File: config.mk
export PLATFORM = asap7
export DESIGN_NAME = keypad_scanner_flat
export DESIGN_NICKNAME = d
export VERILOG_FILES = /design/src/rtl/keypad_scanner_if.sv /design/src/rtl/keypad_scanner.sv /design/src/flat_wrapper.sv
export SDC_FILE = /design/constraint.sdc
export NUM_CORES = 1
export LEC_CHECK = 0
export BUFFER_PORTS_ARGS = -buffer_cell BUFx3_ASAP7_75t_R
export CAP_MARGIN = 20
export CELL_PAD_IN_SITES_DETAIL_PLACEMENT = 0
export CELL_PAD_IN_SITES_GLOBAL_PLACEMENT = 2
export CORE_MARGIN = 2
export CORE_UTILIZATION = 44
export CORNER = WC
export CTS_BUF_LIST = BUFx4_ASAP7_75t_R
export CTS_CLUSTER_DIAMETER = 8
export DETAILED_ROUTE_END_ITERATION = 12
export PLACE_DENSITY = 0.86
export SLEW_MARGIN = 20
export SYNTH_ARGS = -nofsm -noshare
export SYNTH_HDL_FRONTEND = slang
export SYNTH_SLANG_ARGS = --single-unit
File: constraint.sdc
# times in ps, capacitances in fF
create_clock -name clk -period 750 [get_ports clk]
set_input_delay 112.5 -clock clk [delete_from_list [all_inputs] [get_ports clk]]
set_output_delay 112.5 -clock clk [all_outputs]
set_load 1 [all_outputs]
File: src/rtl/keypad_scanner_if.sv
// keypad_scanner_if: key-event handshake and status between the keypad scanner
// (master) and the guess-entry logic (slave).
interface keypad_scanner_if;
  logic [3:0] key_code;
  logic       key_valid;
  logic       key_ready;
  logic       key_held;
  logic       overflow;

  modport master (output key_code, key_valid, key_held, overflow, input key_ready);
  modport slave  (input key_code, key_valid, key_held, overflow, output key_ready);
endinterface

File: src/rtl/keypad_scanner.sv
// keypad_scanner: strobes the 4x4 Pmod keypad columns, debounces whole scan frames
// and emits one key code per press. Define KEYPAD_REPEAT_EN for held-key auto-repeat.
module keypad_scanner #(
  parameter int unsigned SCAN_DIV      = 100000,
  parameter int unsigned DEBOUNCE      = 4,
  parameter int unsigned REPEAT_FRAMES = 125
) (
  input  logic             clk,
  input  logic             rst_n,
  output logic [3:0]       col,
  input  logic [3:0]       row,
  keypad_scanner_if.master kp
);

  localparam int unsigned       DIV_W    = $clog2(SCAN_DIV);
  localparam logic [DIV_W-1:0]  DIV_LAST = DIV_W'(SCAN_DIV - 1);
  localparam logic [3:0]        DEB_LAST = 4'(DEBOUNCE - 1);
  // Nibble {col_idx, row_bit} holds the key code at that matrix position.
  localparam logic [63:0]       KEY_MAP  = 64'hDCBA_E963_F852_0741;

  if (SCAN_DIV < 4 || DEBOUNCE < 1 || DEBOUNCE > 15 || REPEAT_FRAMES < 1) begin : g_bad_param
    $error("keypad_scanner: parameter out of range");
  end

  typedef enum logic [1:0] {S_IDLE, S_CAND, S_PRESSED, S_REL} state_e;
  typedef enum logic [1:0] {F_NONE, F_SINGLE, F_MULTI} frame_e;

  logic [DIV_W-1:0] div_q, div_d;
  logic [1:0]       idx_q, idx_d;
  logic [3:0]       row_s1_q, row_s1_d, row_s2_q, row_s2_d;
  frame_e           acc_q, acc_d;
  logic [3:0]       acc_code_q, acc_code_d;
  state_e           state_q, state_d;
  logic [3:0]       cnt_q, cnt_d;
  logic [3:0]       code_q, code_d;
  logic             emit_q, emit_d;
  logic [3:0]       emit_code_q, emit_code_d;
  logic [3:0]       key_code_q, key_code_d;
  logic             key_valid_q, key_valid_d;
  logic             overflow_q, overflow_d;

  logic [2:0] hits;
  logic [1:0] hit_row;
  logic [3:0] col_code;
  frame_e     frame_res;
  logic [3:0] frame_code;
  logic       sample, frame_end, single, same, press_emit, rep_fire, accept;

  // Scan timing, row synchroniser and per-frame key accumulation.
  always_comb begin
    div_d      = div_q;
    idx_d      = idx_q;
    row_s1_d   = row;
    row_s2_d   = row_s1_q;
    acc_d      = acc_q;
    acc_code_d = acc_code_q;
    hits       = '0;
    hit_row    = '0;
    for (int unsigned i = 0; i < 4; i++) begin
      if (!row_s2_q[i]) begin
        hits    = hits + 3'd1;
        hit_row = 2'(i);
      end
    end
    col_code   = KEY_MAP[{idx_q, hit_row, 2'b00} +: 4];
    frame_res  = acc_q;
    frame_code = acc_code_q;
    if (hits > 3'd1) begin
      frame_res = F_MULTI;
    end else if (hits == 3'd1) begin
      if (acc_q == F_NONE) begin
        frame_res  = F_SINGLE;
        frame_code = col_code;
      end else begin
        frame_res = F_MULTI;
      end
    end
    sample    = (div_q == DIV_LAST);
    frame_end = sample && (idx_q == 2'd3);
    if (sample) begin
      div_d      = '0;
      idx_d      = idx_q + 2'd1;
      acc_d      = frame_end ? F_NONE : frame_res;
      acc_code_d = frame_code;
    end else begin
      div_d = div_q + DIV_W'(1);
    end
  end

  assign single = (frame_res == F_SINGLE);
  assign same   = single && (frame_code == code_q);

  // Debounce FSM, advanced only on frame ends; multi-key frames count as no key.
  always_comb begin
    state_d    = state_q;
    cnt_d      = cnt_q;
    code_d     = code_q;
    press_emit = 1'b0;
    if (frame_end) begin
      unique case (state_q)
        S_IDLE: begin
          if (single) begin
            code_d = frame_code;
            cnt_d  = 4'd1;
            if (DEB_LAST == 4'd0) begin
              state_d    = S_PRESSED;
              press_emit = 1'b1;
            end else begin
              state_d = S_CAND;
            end
          end
        end
        S_CAND: begin
          if (!single) begin
            state_d = S_IDLE;
          end else if (!same) begin
            code_d = frame_code;
            cnt_d  = 4'd1;
          end else if (cnt_q >= DEB_LAST) begin
            state_d    = S_PRESSED;
            press_emit = 1'b1;
          end else begin
            cnt_d = cnt_q + 4'd1;
          end
        end
        S_PRESSED: begin
          if (!single) begin
            cnt_d   = 4'd1;
            state_d = (DEB_LAST == 4'd0) ? S_IDLE : S_REL;
          end
        end
        S_REL: begin
          if (!single) begin
            if (cnt_q >= DEB_LAST) state_d = S_IDLE;
            else                   cnt_d   = cnt_q + 4'd1;
          end else if (same) begin
            state_d = S_PRESSED;
          end
        end
        default: state_d = S_IDLE;
      endcase
    end
  end

`ifdef KEYPAD_REPEAT_EN
  localparam int unsigned      REP_W    = $clog2(REPEAT_FRAMES + 1);
  localparam logic [REP_W-1:0] REP_LAST = REP_W'(REPEAT_FRAMES - 1);
  logic [REP_W-1:0] rep_q, rep_d;

  // Leaving PRESSED only happens on a keyless frame, so clearing there covers it.
  always_comb begin
    rep_d    = rep_q;
    rep_fire = 1'b0;
    if (state_q != S_PRESSED) begin
      rep_d = '0;
    end else if (frame_end) begin
      if (!single) begin
        rep_d = '0;
      end else if (same) begin
        if (rep_q == REP_LAST) begin
          rep_fire = 1'b1;
          rep_d    = '0;
        end else begin
          rep_d = rep_q + REP_W'(1);
        end
      end
    end
  end

  always_ff @(posedge clk or negedge rst_n) begin
    if (!rst_n) rep_q <= '0;
    else        rep_q <= rep_d;
  end
`else
  assign rep_fire = 1'b0;
`endif

  // Press and repeat emissions never coincide; both carry the current frame code.
  always_comb begin
    emit_d      = press_emit || rep_fire;
    emit_code_d = frame_code;
  end

  always_comb begin
    accept      = key_valid_q && kp.key_ready;
    key_code_d  = key_code_q;
    key_valid_d = key_valid_q;
    overflow_d  = overflow_q;
    if (emit_q) begin
      if (!key_valid_q || accept) begin
        key_code_d  = emit_code_q;
        key_valid_d = 1'b1;
      end else begin
        overflow_d = 1'b1;
      end
    end else if (accept) begin
      key_valid_d = 1'b0;
    end
  end

  always_ff @(posedge clk or negedge rst_n) begin
    if (!rst_n) begin
      div_q       <= '0;
      idx_q       <= '0;
      row_s1_q    <= '1;
      row_s2_q    <= '1;
      acc_q       <= F_NONE;
      acc_code_q  <= '0;
      state_q     <= S_IDLE;
      cnt_q       <= '0;
      code_q      <= '0;
      emit_q      <= 1'b0;
      emit_code_q <= '0;
      key_code_q  <= '0;
      key_valid_q <= 1'b0;
      overflow_q  <= 1'b0;
    end else begin
      div_q       <= div_d;
      idx_q       <= idx_d;
      row_s1_q    <= row_s1_d;
      row_s2_q    <= row_s2_d;
      acc_q       <= acc_d;
      acc_code_q  <= acc_code_d;
      state_q     <= state_d;
      cnt_q       <= cnt_d;
      code_q      <= code_d;
      emit_q      <= emit_d;
      emit_code_q <= emit_code_d;
      key_code_q  <= key_code_d;
      key_valid_q <= key_valid_d;
      overflow_q  <= overflow_d;
    end
  end

  assign col          = ~(4'b0001 << idx_q);
  assign kp.key_code  = key_code_q;
  assign kp.key_valid = key_valid_q;
  assign kp.key_held  = (state_q == S_PRESSED) || (state_q == S_REL);
  assign kp.overflow  = overflow_q;

endmodule

File: src/flat_wrapper.sv
// flat-port wrapper written by rule: the top's interface ports become plain ports
module keypad_scanner_flat 
#(
  parameter int unsigned SCAN_DIV      = 100000,
  parameter int unsigned DEBOUNCE      = 4,
  parameter int unsigned REPEAT_FRAMES = 125
)
  (clk, rst_n, col, row, kp_key_code, kp_key_valid, kp_key_held, kp_overflow, kp_key_ready);
  keypad_scanner_if kp_i ();
  input  logic clk;
  input  logic rst_n;
  output logic [3:0] col;
  input  logic [3:0] row;
  output wire logic [$bits(kp_i.key_code)-1:0] kp_key_code;
  output wire logic [$bits(kp_i.key_valid)-1:0] kp_key_valid;
  output wire logic [$bits(kp_i.key_held)-1:0] kp_key_held;
  output wire logic [$bits(kp_i.overflow)-1:0] kp_overflow;
  input wire logic [$bits(kp_i.key_ready)-1:0] kp_key_ready;
  assign kp_key_code = kp_i.key_code;
  assign kp_key_valid = kp_i.key_valid;
  assign kp_key_held = kp_i.key_held;
  assign kp_overflow = kp_i.overflow;
  assign kp_i.key_ready = kp_key_ready;
  keypad_scanner #(.SCAN_DIV(SCAN_DIV), .DEBOUNCE(DEBOUNCE), .REPEAT_FRAMES(REPEAT_FRAMES)) u_core (.clk(clk), .rst_n(rst_n), .col(col), .row(row), .kp(kp_i));
endmodule
==> key figures, run 1 <==
Routing
  • Final WL: 618 um
  • DRC: 0
  • M3 routed WL: 307 um
  • DRT M2 WL: 257 um
  • DR vias/cell: 6.02
  • First-pass DRT Iterations: 4
  • Routed len/inst: 1.51 um
  • Via count: 2470
  • Iter 0 DRT Violations: 66
  • DRT antenna net count: 0
  • Routed wl M4: 45 um

Placed design
  • Final HPWL DP: 466 um
  • Area after DPL: 46.2 um^2
  • # port buffers: 17
  • Gp weighted congestion: 0.529
  • Place WS: 73.4 ps

Finish
  • Multi-input gate area: 18.3 um^2
  • ANT cells: 0
  • Final Cell Area: 47.1 um^2
  • Fill cells: 511
  • Most frequent cells in the layout: DFFASRHQNx1 (54), TIEHIx1 (54), NAND2x1 (28)
  • Syn-to-layout area delta: 15.6%
  • Final nets: 346
  • Layout cell share with drive strength beyond 1: 0.291
  • Storage cell area: 20.5 um^2

Clock tree
  • Clock Path Buffers: 2
  • Clock sink count: 54
  • PostCTS Resize Cnt: 0
  • CTS buffer count: 5
  • Htree depth: 2
  • # hold bufs at CTS: 0
  • Reg clk slew, reported paths: 46 ps
  • CTS tree: done
  • Clk root buf: BUFx4
  • Worst-Skew Late Latency: 85 ps
  • Post-CTS Setup Bufs: 0

Yosys
  • Yosys synthesis warning count: 1
  • Dominant cells by area after synthesis: DFFASRHQNx1 (50%), NAND2x1 (6.0%), OA21x2 (5.8%), XOR2x2 (3.9%), AND2x2 (3.4%)
  • Top cell type by total area after synthesis: DFFASRHQNx1
  • Top cell type's share of synthesized area: 0.502
  • Sequential-to-total area share from yosys stat: 0.502
  • Synthesized area: 40.8 um^2
  • Synth Area per Inst: 0.152 um^2
  • Synth cell types: 28
  • Flops & latches, synth: 54
  • Post-Synthesis Cells: 268

Power and ir drop
  • Power consumption: 0.0885 mW
  • Comb pwr share: 0.137
  • Clock share of power: 0.367
  • Switching Share: 0.333
  • Peak supply drop: 0.878 mV
  • Switch Pwr: 0.0294 mW
  • Power Density: 1880 mW/mm^2
  • Cell Int Power: 0.0586 mW
  • Share of power burned in registers: 0.495
  • Pleak: 482 nW

Worst hold path
  • Worst min path class: input pin to flip-flop
  • Min-Delay Path Depth: 1

Worst setup path
  • Worst path bufs/invs: 0
  • Worst path most repeated cell: OR3x1
  • Type of origin of the critical path: flip-flop
  • Required time of the critical path: 808 ps
  • Reg2Reg Depth: 9
  • Crit-path cells: OR5x1, OR3x1, OR2x2, OR3x1, OR3x1, OR2x2, OR3x1, XOR2x2, AND2x2
  • Critical path class: flip-flop to flip-flop
  • WP depth: 9
  • Crit path max fanout: 5
  • Top Family by Delay on Critical Path: simple AND/OR/NAND/NOR gates
  • Slowest stage delay, CP: 123 ps
  • Slowest CP cell: DFFASRHQNx1
  • WP data arrival: 745 ps
  • Critical Path End Type: flip-flop

Floorplanning
  • Die Height: 13.6 um
  • Initial Util: 0.451
  • Die X: 13.6 um
  • # rows: 35
  • I/O pin cnt: 18
  • Core box area: 90.3 um^2
  • Die Area: 186 um^2

STA
  • RSZ-0062 raised after global routing: false
  • Fin worst setup slack: 63.2 ps
  • Fin. Hold Viols: 0
  • Rel. slew slack: 0.418
  • Setup violators final: 0
  • Worst Max-Slew Pin Slew: 186 ps
  • Tmin final: 687 ps
  • Clock skew: 6.42 ps
  • WHS: 18.2 ps
  • Final period utilization: 0.916
  • Setup TNS: 0 ps
  • Fmax: 1.46 GHz
  • Fin. max-slew vios: 0

GRT
  • Pin count of the biggest net entering global routing: 39
  • First-pass GRT wire length: 1020 um
  • Gr usage total: 0.0418
  • Vias in the first global route: 2246
  • Remaining Overflow, GRT: 0

Outcome
  • Status: complete, no violations

Flow run
  • Max-cap violations: 0
state kept, by name (all words and copies together), names as in the netlist, 4 cells and up:
| name | flops |
|---|---|
| u_core.cnt_q | 4 |
| u_core.row_s1_q | 4 |
| u_core.acc_code_q | 4 |
| u_core.emit_code_q | 4 |
| u_core.kp.key_code | 4 |
| u_core.div_q | 17 |
| u_core.row_s2_q | 4 |
| u_core.code_q | 4 |
worst register-to-register path, stage delays in order (launching register included):
cell	delay, ps
DFFASRHQNx1	123
OR5x1	107
OR3x1	64
OR2x2	49
OR3x1	63
OR3x1	61
OR2x2	47
OR3x1	62
XOR2x2	57
AND2x2	28
final cells by class:
type,count,area share
clock buffers,5,0.0108
clock inverters,3,0.00959
inverters,27,0.0251
multi-input cells,176,0.389
flip-flops and latches,54,0.434
well taps,70,0.0433
tie cells,54,0.0501
repair buffers,21,0.0377
cells by family (layout without fill, tap and decap cells):
kind of cell | count (synthesis) | count (layout) | share of synthesized area
buf+inv | 37 | 56 | 0.0469
simple gates | 95 | 95 | 0.213
compound gates | 64 | 64 | 0.171
flops | 54 | 54 | 0.502
xor+xnor | 16 | 16 | 0.0629
other cells | 1 | 54 | 0.00107
fa+ha+maj | 1 | 1 | 0.00322
worst paths after layout:
| check | startpoint | end | slack (ps) |
|---|---|---|---|
| min in group asynchronous | rst_n | u_core.div_q[4] | 43 |
| hold reg to reg | u_core.row_s1_q[3] | u_core.row_s2_q[3] | 67 |
| setup reg to reg | u_core.div_q[0] | u_core.div_q[15] | 63 |
| max in group asynchronous | rst_n | u_core.code_q[0] | 551 |
| hold / removal | row[1] | u_core.row_s1_q[1] | 18 |
| setup / recovery | u_core.div_q[0] | u_core.div_q[15] | 63 |
per-layer routing:
metal,up-vias,part of all wire,GRT usage
M1,980,-,-
M2,1394,0.42,0.0940
M3,85,0.50,0.0837
M4,11,0.073,0.0173
M5,0,0.013,0.00865
M6,0,0,0
M7,-,0,0
synth_stat cells, drive strengths merged:
master     instances
XNOR2              6
AOI21              3
OA31               1
XOR2              10
NOR3               1
AND2              16
OA211              6
OAI22              1
AO32               3
OR3               11
AND3               7
DFFASRHQN         54
AO21              13
NOR2              14
INV               27
NAND3              1
AOI211             1
AND4               2
OA21              23
OR2                7
BUF               10
MAJ                1
OR4                3
OR5                5
AO221              1
OAI21             12
TIEHI              1
NAND2             28
stage by stage:
stage	utilization	cells
floorplan	-	321
global placement	0.511	402
detailed placement	0.511	402
CTS	0.522	410
global route	0.522	410
finish	0.522	410
power by group through the flow:
stage	clock network (mW)	logic (mW)	registers, mW
after floorplan	0	0.00965	0.0446
after global placement	0	0.0122	0.0452
after detailed placement	0	0.0122	0.0452
after CTS	0.0335	0.0122	0.0438
after global routing	0.0353	0.0130	0.0439
final	0.0325	0.0121	0.0438
Power figures use the tool's default switching activity.
==> run 2, diff against run 1 <==
CELL_PAD_IN_SITES_DETAIL_PLACEMENT = not set   (was 0)
CELL_PAD_IN_SITES_GLOBAL_PLACEMENT = not set   (was 2)
CORE_UTILIZATION = 60   (was 44)
PLACE_DENSITY = 0.84   (was 0.86)
==> key figures, run 2 (synthesized netlist as in run 1, its figures left out) <==
Outcome
  • Status: complete, no violations

Worst setup path
  • Crit path max fanout: 5 (unchanged)
  • Required time of the critical path: 807 ps (about the same)
  • Reg2Reg Depth: 9 (unchanged)
  • Slowest CP cell: DFFASRHQNx1
  • Worst path most repeated cell: OR3x1
  • Crit-path cells: OR5x1, OR3x1, OR2x2, OR3x1, OR3x1, OR2x2, OR3x1, XOR2x2, AND2x2
  • WP data arrival: 747 ps (about the same)
  • R2r setup slk: 61 ps (-3 ps)
  • Slowest stage delay, CP: 123 ps (about the same)
  • Type of origin of the critical path: flip-flop
  • Reg-to-reg endpoint: u_core.div_q[15]
  • Worst r2r src: u_core.div_q[0]
  • Top Family by Delay on Critical Path: simple AND/OR/NAND/NOR gates
  • Critical path class: flip-flop to flip-flop
  • Critical Path End Type: flip-flop
  • Worst path bufs/invs: 0 (unchanged)

Floorplanning
  • Initial Util: 0.639 (+0.187)
  • I/O pin cnt: 18 (unchanged)
  • # rows: 29 (-17%)
  • Die X: 12.2 um (-10%)
  • Core box area: 63.8 um^2 (-29%)
  • Die Height: 12.2 um (-10%)
  • Die Area: 150 um^2 (-19%)

Finish
  • Most flops, register: u_core.div_q
  • Fill cells: 343 (-33%)
  • Final nets: 345 (-0.29%)
  • Syn-to-layout area delta: 14.1%
  • Most frequent cells in the layout: DFFASRHQNx1 (54), TIEHIx1 (54), NAND2x1 (28)
  • Max reg flops: 17 (unchanged)
  • ANT cells: 0 (unchanged)
  • Layout cell share with drive strength beyond 1: 0.289 (-0.00209)
  • Post-Layout Cell Count: 397 (-3.2%)
  • Final Cell Area: 46.5 um^2 (-1.3%)

Clock tree
  • Clock sink count: 54 (unchanged)
  • Reg clk slew, reported paths: 43 ps (-2 ps)
  • Clk root buf: BUFx4
  • CTS tree: done
  • Clock Path Buffers: 2 (unchanged)
  • Htree depth: 2 (unchanged)
  • Post-CTS Setup Bufs: 0 (unchanged)
  • # hold bufs at CTS: 0 (unchanged)
  • PostCTS Resize Cnt: 0 (unchanged)
  • CTS buffer count: 5 (unchanged)
  • Worst-Skew Late Latency: 84 ps (about the same)

STA
  • Clock skew: 5.83 ps (-0.591 ps)
  • Tmin final: 689 ps (+2.68 ps)
  • Fmax: 1.45 GHz (-0.39%)
  • Worst Max-Slew Pin Slew: 176 ps (-10.3 ps)
  • Rel. slew slack: 0.450 (+0.0322)
  • Final period utilization: 0.919 (+0.00357)
  • Fin. Hold Viols: 0 (unchanged)
  • Setup violators final: 0 (unchanged)
  • RSZ-0062 raised after global routing: false
  • Fin. max-slew vios: 0 (unchanged)
  • Setup TNS: 0 ps (unchanged)

Placed design
  • # port buffers: 17 (unchanged)
  • Placed Instances: 389 (-3.2%)
  • Final HPWL DP: 468 um (+0.45%)
  • Area after DPL: 45.8 um^2 (-0.92%)
  • Gp weighted congestion: 0.521 (-1.5%)

Routing
  • Routed wl M4: 56 um (+24%)
  • DRC: 0 (unchanged)
  • DRT antenna net count: 0 (unchanged)
  • DR vias/cell: 6.34 (+5.2%)
  • Iter 0 DRT Violations: 72 (+9.1%)
  • Final WL: 612 um (-0.97%)
  • Via count: 2517 (+1.9%)
  • M3 routed WL: 330 um (+7.5%)
  • DRT M2 WL: 220 um (-14%)
  • Routed len/inst: 1.54 um (+2.3%)
  • First-pass DRT Iterations: 4 (unchanged)

Worst hold path
  • Hold Path Origin: row[2]
  • Worst min path class: input pin to flip-flop
  • Min-Delay Path Depth: 1 (unchanged)
  • Hold Path End: u_core.row_s1_q[2]

Power and ir drop
  • Cell Int Power: 0.0598 mW (+2.2%)
  • Peak supply drop: 0.843 mV (-4.0%)
  • Share of power burned in registers: 0.494 (about the same)
  • Switching Share: 0.321 (-0.0121)
  • Comb pwr share: 0.138 (about the same)
  • Clock share of power: 0.368 (about the same)
  • Pleak: 480 nW (-0.22%)
  • Switch Pwr: 0.0285 mW (-3.3%)
  • Power Density: 1910 mW/mm^2 (+1.6%)

GRT
  • First-pass GRT wire length: 1060 um (+3.6%)
  • Gr usage total: 0.0518 (+0.0101)
  • Remaining Overflow, GRT: 0 (unchanged)
  • Vias in the first global route: 2358 (+5.0%)
  • Pin count of the biggest net entering global routing: 30 (-23%)

Flow run
  • Max-cap violations: 0 (unchanged)
[run 2: cell count changes in the layout (fill, tap and decap cells not counted), sizes merged]
| cell | change |
|---|---|
| CKINVDC | -1 |
[run 2: per-layer routing]
metal	global-route usage	vias up	share of wire
M1	-	978	-
M2	0.112	1412	0.36
M3	0.114	115	0.54
M4	0.0167	12	0.092
M5	0.00736	0	0.0098
M6	0	0	0
M7	0	-	0
[run 2: power by group through the flow]
stage	clock network, mW	logic [mW]	registers, mW
floorplan	0	0.00965	0.0446
global placement	0	0.0120	0.0452
detailed placement	0	0.0121	0.0452
CTS	0.0331	0.0122	0.0438
global route	0.0354	0.0129	0.0439
finish	0.0327	0.0122	0.0438
[run 2: worst register-to-register path, delay by kind of cell, from the launching register on]
| family | cells | stage delay, ps |
|---|---|---|
| xor gates and xnor gates | 1 | 57 |
| and+or+nand+nor | 8 | 483 |
| DFF | 1 | 123 |
[run 2: worst max path at each step]
stage,start,depth (start not counted),endpoint,slack [ps]
after global placement,u_core.div_q[0],9,u_core.div_q[15],79
after global routing,u_core.div_q[0],9,u_core.div_q[15],40
after CTS,u_core.div_q[0],9,u_core.div_q[15],61
after detailed placement,u_core.div_q[0],9,u_core.div_q[15],69
final,u_core.div_q[0],9,u_core.div_q[15],61
after floorplan,u_core.div_q[0],9,u_core.div_q[15],94
[run 2: metrics by stage]
stage / total power [mW] / hold WS [ps] / util / worst slack (ps)
after floorplan: 0.0543 / 67.2 / - / 94.0
after global placement: 0.0572 / 68.3 / 0.717 / 79.4
after detailed placement: 0.0573 / 69.0 / 0.717 / 69.4
after CTS: 0.0891 / 18.7 / 0.729 / 61.1
after global routing: 0.0922 / 13.2 / 0.729 / 39.5
final: 0.0888 / 18.5 / 0.729 / 60.5
[run 2: layout make-up]
type / count / area, um^2 / share of cell area
repair buffers: 20 / 1.71 / 0.0367
clock buffers: 6 / 0.612 / 0.0132
flip-flops and latches: 54 / 20.5 / 0.440
inverters: 27 / 1.18 / 0.0254
well taps: 58 / 1.69 / 0.0364
clock inverters: 2 / 0.160 / 0.00345
tie cells: 54 / 2.36 / 0.0508
multi-input cells: 176 / 18.3 / 0.394
==> run 3, diff against run 2 <==
==> constraint.sdc (replaced) <==
# times in ps, capacitances in fF
create_clock -name clk -period 660 [get_ports clk]
set_input_delay 99 -clock clk [delete_from_list [all_inputs] [get_ports clk]]
set_output_delay 99 -clock clk [all_outputs]
set_load 5 [all_outputs]
==> key figures, run 3 (synthesized netlist as in run 1, its figures left out) <==
Worst setup path
  • Required time of the critical path: 721 ps (-86 ps)
  • Slowest CP cell: DFFASRHQNx1
  • Critical Path End Type: flip-flop
  • Worst path most repeated cell: OA211x2
  • Setup crit start: u_core.row_s2_q[1]
  • Reg2Reg Depth: 9 (unchanged)
  • Top Family by Delay on Critical Path: simple AND/OR/NAND/NOR gates
  • Reg-to-reg endpoint: u_core.cnt_q[1]
  • Worst r2r src: u_core.row_s2_q[1]
  • Worst setup path end: u_core.cnt_q[1]
  • Slowest stage delay, CP: 152 ps (+29 ps)
  • Type of origin of the critical path: flip-flop
  • R2r setup slk: 32 ps (-28 ps)
  • WP depth: 9 (unchanged)
  • Worst path bufs/invs: 0 (unchanged)
  • Critical path class: flip-flop to flip-flop
  • WP data arrival: 689 ps (-58 ps)
  • Crit-path cells: XOR2x2, OA211x2, OAI21x1, OR3x1, AO21x1, AND2x2, OR5x1, OA211x2, NOR2x1
  • Crit path max fanout: 10 (+5)

STA
  • Setup TNS: 0 ps (unchanged)
  • Tmin final: 628 ps (-61.9 ps)
  • Fin. Hold Viols: 0 (unchanged)
  • WHS: 22.7 ps (+4.15 ps)
  • Fmax: 1.59 GHz (+9.9%)
  • Worst Max-Slew Pin Slew: 158 ps (-17.6 ps)
  • Setup violators final: 0 (unchanged)
  • Rel. slew slack: 0.505 (+0.0551)
  • Fin. max-slew vios: 0 (unchanged)
  • RSZ-0062 raised after global routing: false
  • Clock skew: 6.93 ps (+1.10 ps)
  • Final period utilization: 0.951 (+0.0316)

Routing
  • Via count: 2607 (+3.6%)
  • M3 routed WL: 325 um (-1.5%)
  • Routed wl M4: 61 um (+8.9%)
  • DRT antenna net count: 0 (unchanged)
  • DR vias/cell: 6.31 (-0.44%)
  • Routed len/inst: 1.51 um (-2.1%)
  • First-pass DRT Iterations: 3 (-1)
  • Iter 0 DRT Violations: 91 (+26%)
  • DRC: 0 (unchanged)
  • Final WL: 623 um (+1.8%)
  • DRT M2 WL: 230 um (+4.5%)

Clock tree
  • Reg clk slew, reported paths: 47 ps (+4 ps)
  • Worst-Skew Late Latency: 86 ps (+2 ps)
  • CTS tree: done
  • CTS buffer count: 5 (unchanged)
  • Clock sink count: 54 (unchanged)
  • Clk root buf: BUFx4
  • Htree depth: 2 (unchanged)
  • Clock Path Buffers: 2 (unchanged)

Finish
  • Fill cells: 307 (-10%)
  • Most frequent cells in the layout: DFFASRHQNx1 (54), TIEHIx1 (54), NAND2x1 (28)
  • Final Util: 0.757 (+0.0281)
  • Max reg flops: 17 (unchanged)
  • ANT cells: 0 (unchanged)
  • Most flops, register: u_core.div_q
  • Final Cell Area: 48.3 um^2 (+3.9%)
  • Syn-to-layout area delta: 18.5%
  • Final nets: 361 (+4.6%)
  • Layout cell share with drive strength beyond 1: 0.321 (+0.0320)

Outcome
  • Status: complete, no violations

Floorplanning
  • Die Area: 150 um^2 (unchanged)
  • # rows: 29 (unchanged)
  • Die X: 12.2 um (unchanged)
  • Die Height: 12.2 um (unchanged)
  • I/O pin cnt: 18 (unchanged)
  • Initial Util: 0.639 (unchanged)
  • Core box area: 63.8 um^2 (unchanged)

Flow run
  • Max-cap violations: 0 (unchanged)

Placed design
  • Final HPWL DP: 478 um (+2.2%)
  • Gp weighted congestion: 0.524 (+0.63%)
  • Area after DPL: 46.4 um^2 (+1.4%)
  • # port buffers: 17 (unchanged)

Power and ir drop
  • Power Density: 2150 mW/mm^2 (+13%)
  • Power consumption: 0.104 mW (+17%)
  • Peak supply drop: 1.09 mV (+29%)
  • Pleak: 511 nW (+6.4%)

GRT
  • Gr usage total: 0.0523 (+0.000479)
  • Remaining Overflow, GRT: 0 (unchanged)
  • First-pass GRT wire length: 1070 um (+1.1%)
  • Pin count of the biggest net entering global routing: 55 (+83%)
  • Vias in the first global route: 2378 (+0.85%)

Worst hold path
  • Worst min path class: input pin to async pin
## run 3: changes by cell type in the layout (fill, tap and decap cells not counted)
cell	delta
BUFx12f	+2
BUFx4	-1
CKINVDCx6p67	+1
BUFx2	+14
## run 3: cell type report
cell class | count | area, um^2 | area share
Clock buffer | 5 | 0.510 | 0.0106
Clock inverter | 3 | 0.510 | 0.0106
Inverter | 27 | 1.18 | 0.0244
Multi-Input combinational cell | 176 | 18.3 | 0.380
Sequential cell | 54 | 20.5 | 0.424
Tap cell | 58 | 1.69 | 0.0350
Tie cell | 54 | 2.36 | 0.0489
Timing Repair Buffer | 36 | 3.25 | 0.0673
## run 3: power breakdown
| group | switching [mW] | internal (mW) |
|---|---|---|
| sequential | 0.00124 | 0.0484 |
| combinational | 0.00869 | 0.00657 |
| clock | 0.0252 | 0.0132 |
## run 3: what timing repair did
| action | in CTS | in global routing |
|---|---|---|
| setup buffers | 0 | 0 |
| hold buffers | 0 | 5 |
| resized for setup | 0 | 0 |
| endpoints found under the setup margin | 0 | 0 |
| endpoints found under the hold margin | 0 | 14 |
## run 3: worst reg2reg max path, delay by kind of cell (launching register included)
family	cells	stage delay, ps
flip-flops	1	152
AND/OR/NAND/NOR	4	195
AO/OA/AOI/OAI	4	183
XOR/XNOR	1	74
## run 3: worst min path at each step
stage	startpoint	endpoint	slack [ps]	cells after the start
detailed placement	u_core.row_s1_q[1]	u_core.row_s2_q[1]	69	1
CTS	row[2]	u_core.row_s1_q[2]	3	1
finish	rst_n	u_core.cnt_q[2]	23	2
floorplan	rst_n	u_core.row_s1_q[0]	56	0
global placement	u_core.row_s1_q[2]	u_core.row_s2_q[2]	67	1
global route	rst_n	u_core.cnt_q[3]	20	2
## run 3: through the flow
step / worst slack (ps) / std cells
2_1_floorplan: 4.03 / 321
3_3_place_gp: 44.7 / 398
3_5_place_dp: 38.8 / 398
4_1_cts: 33.3 / 406
5_1_grt: 13.4 / 413
6_report: 32.4 / 413
## run 3: metal layers
metal,part of all wire,vias up,track usage
M7,0,-,0
M4,0.098,12,0.0167
M6,0,0,0
M2,0.37,1451,0.117
M3,0.52,134,0.112
M1,-,1010,-
M5,0.0080,0,0.00736
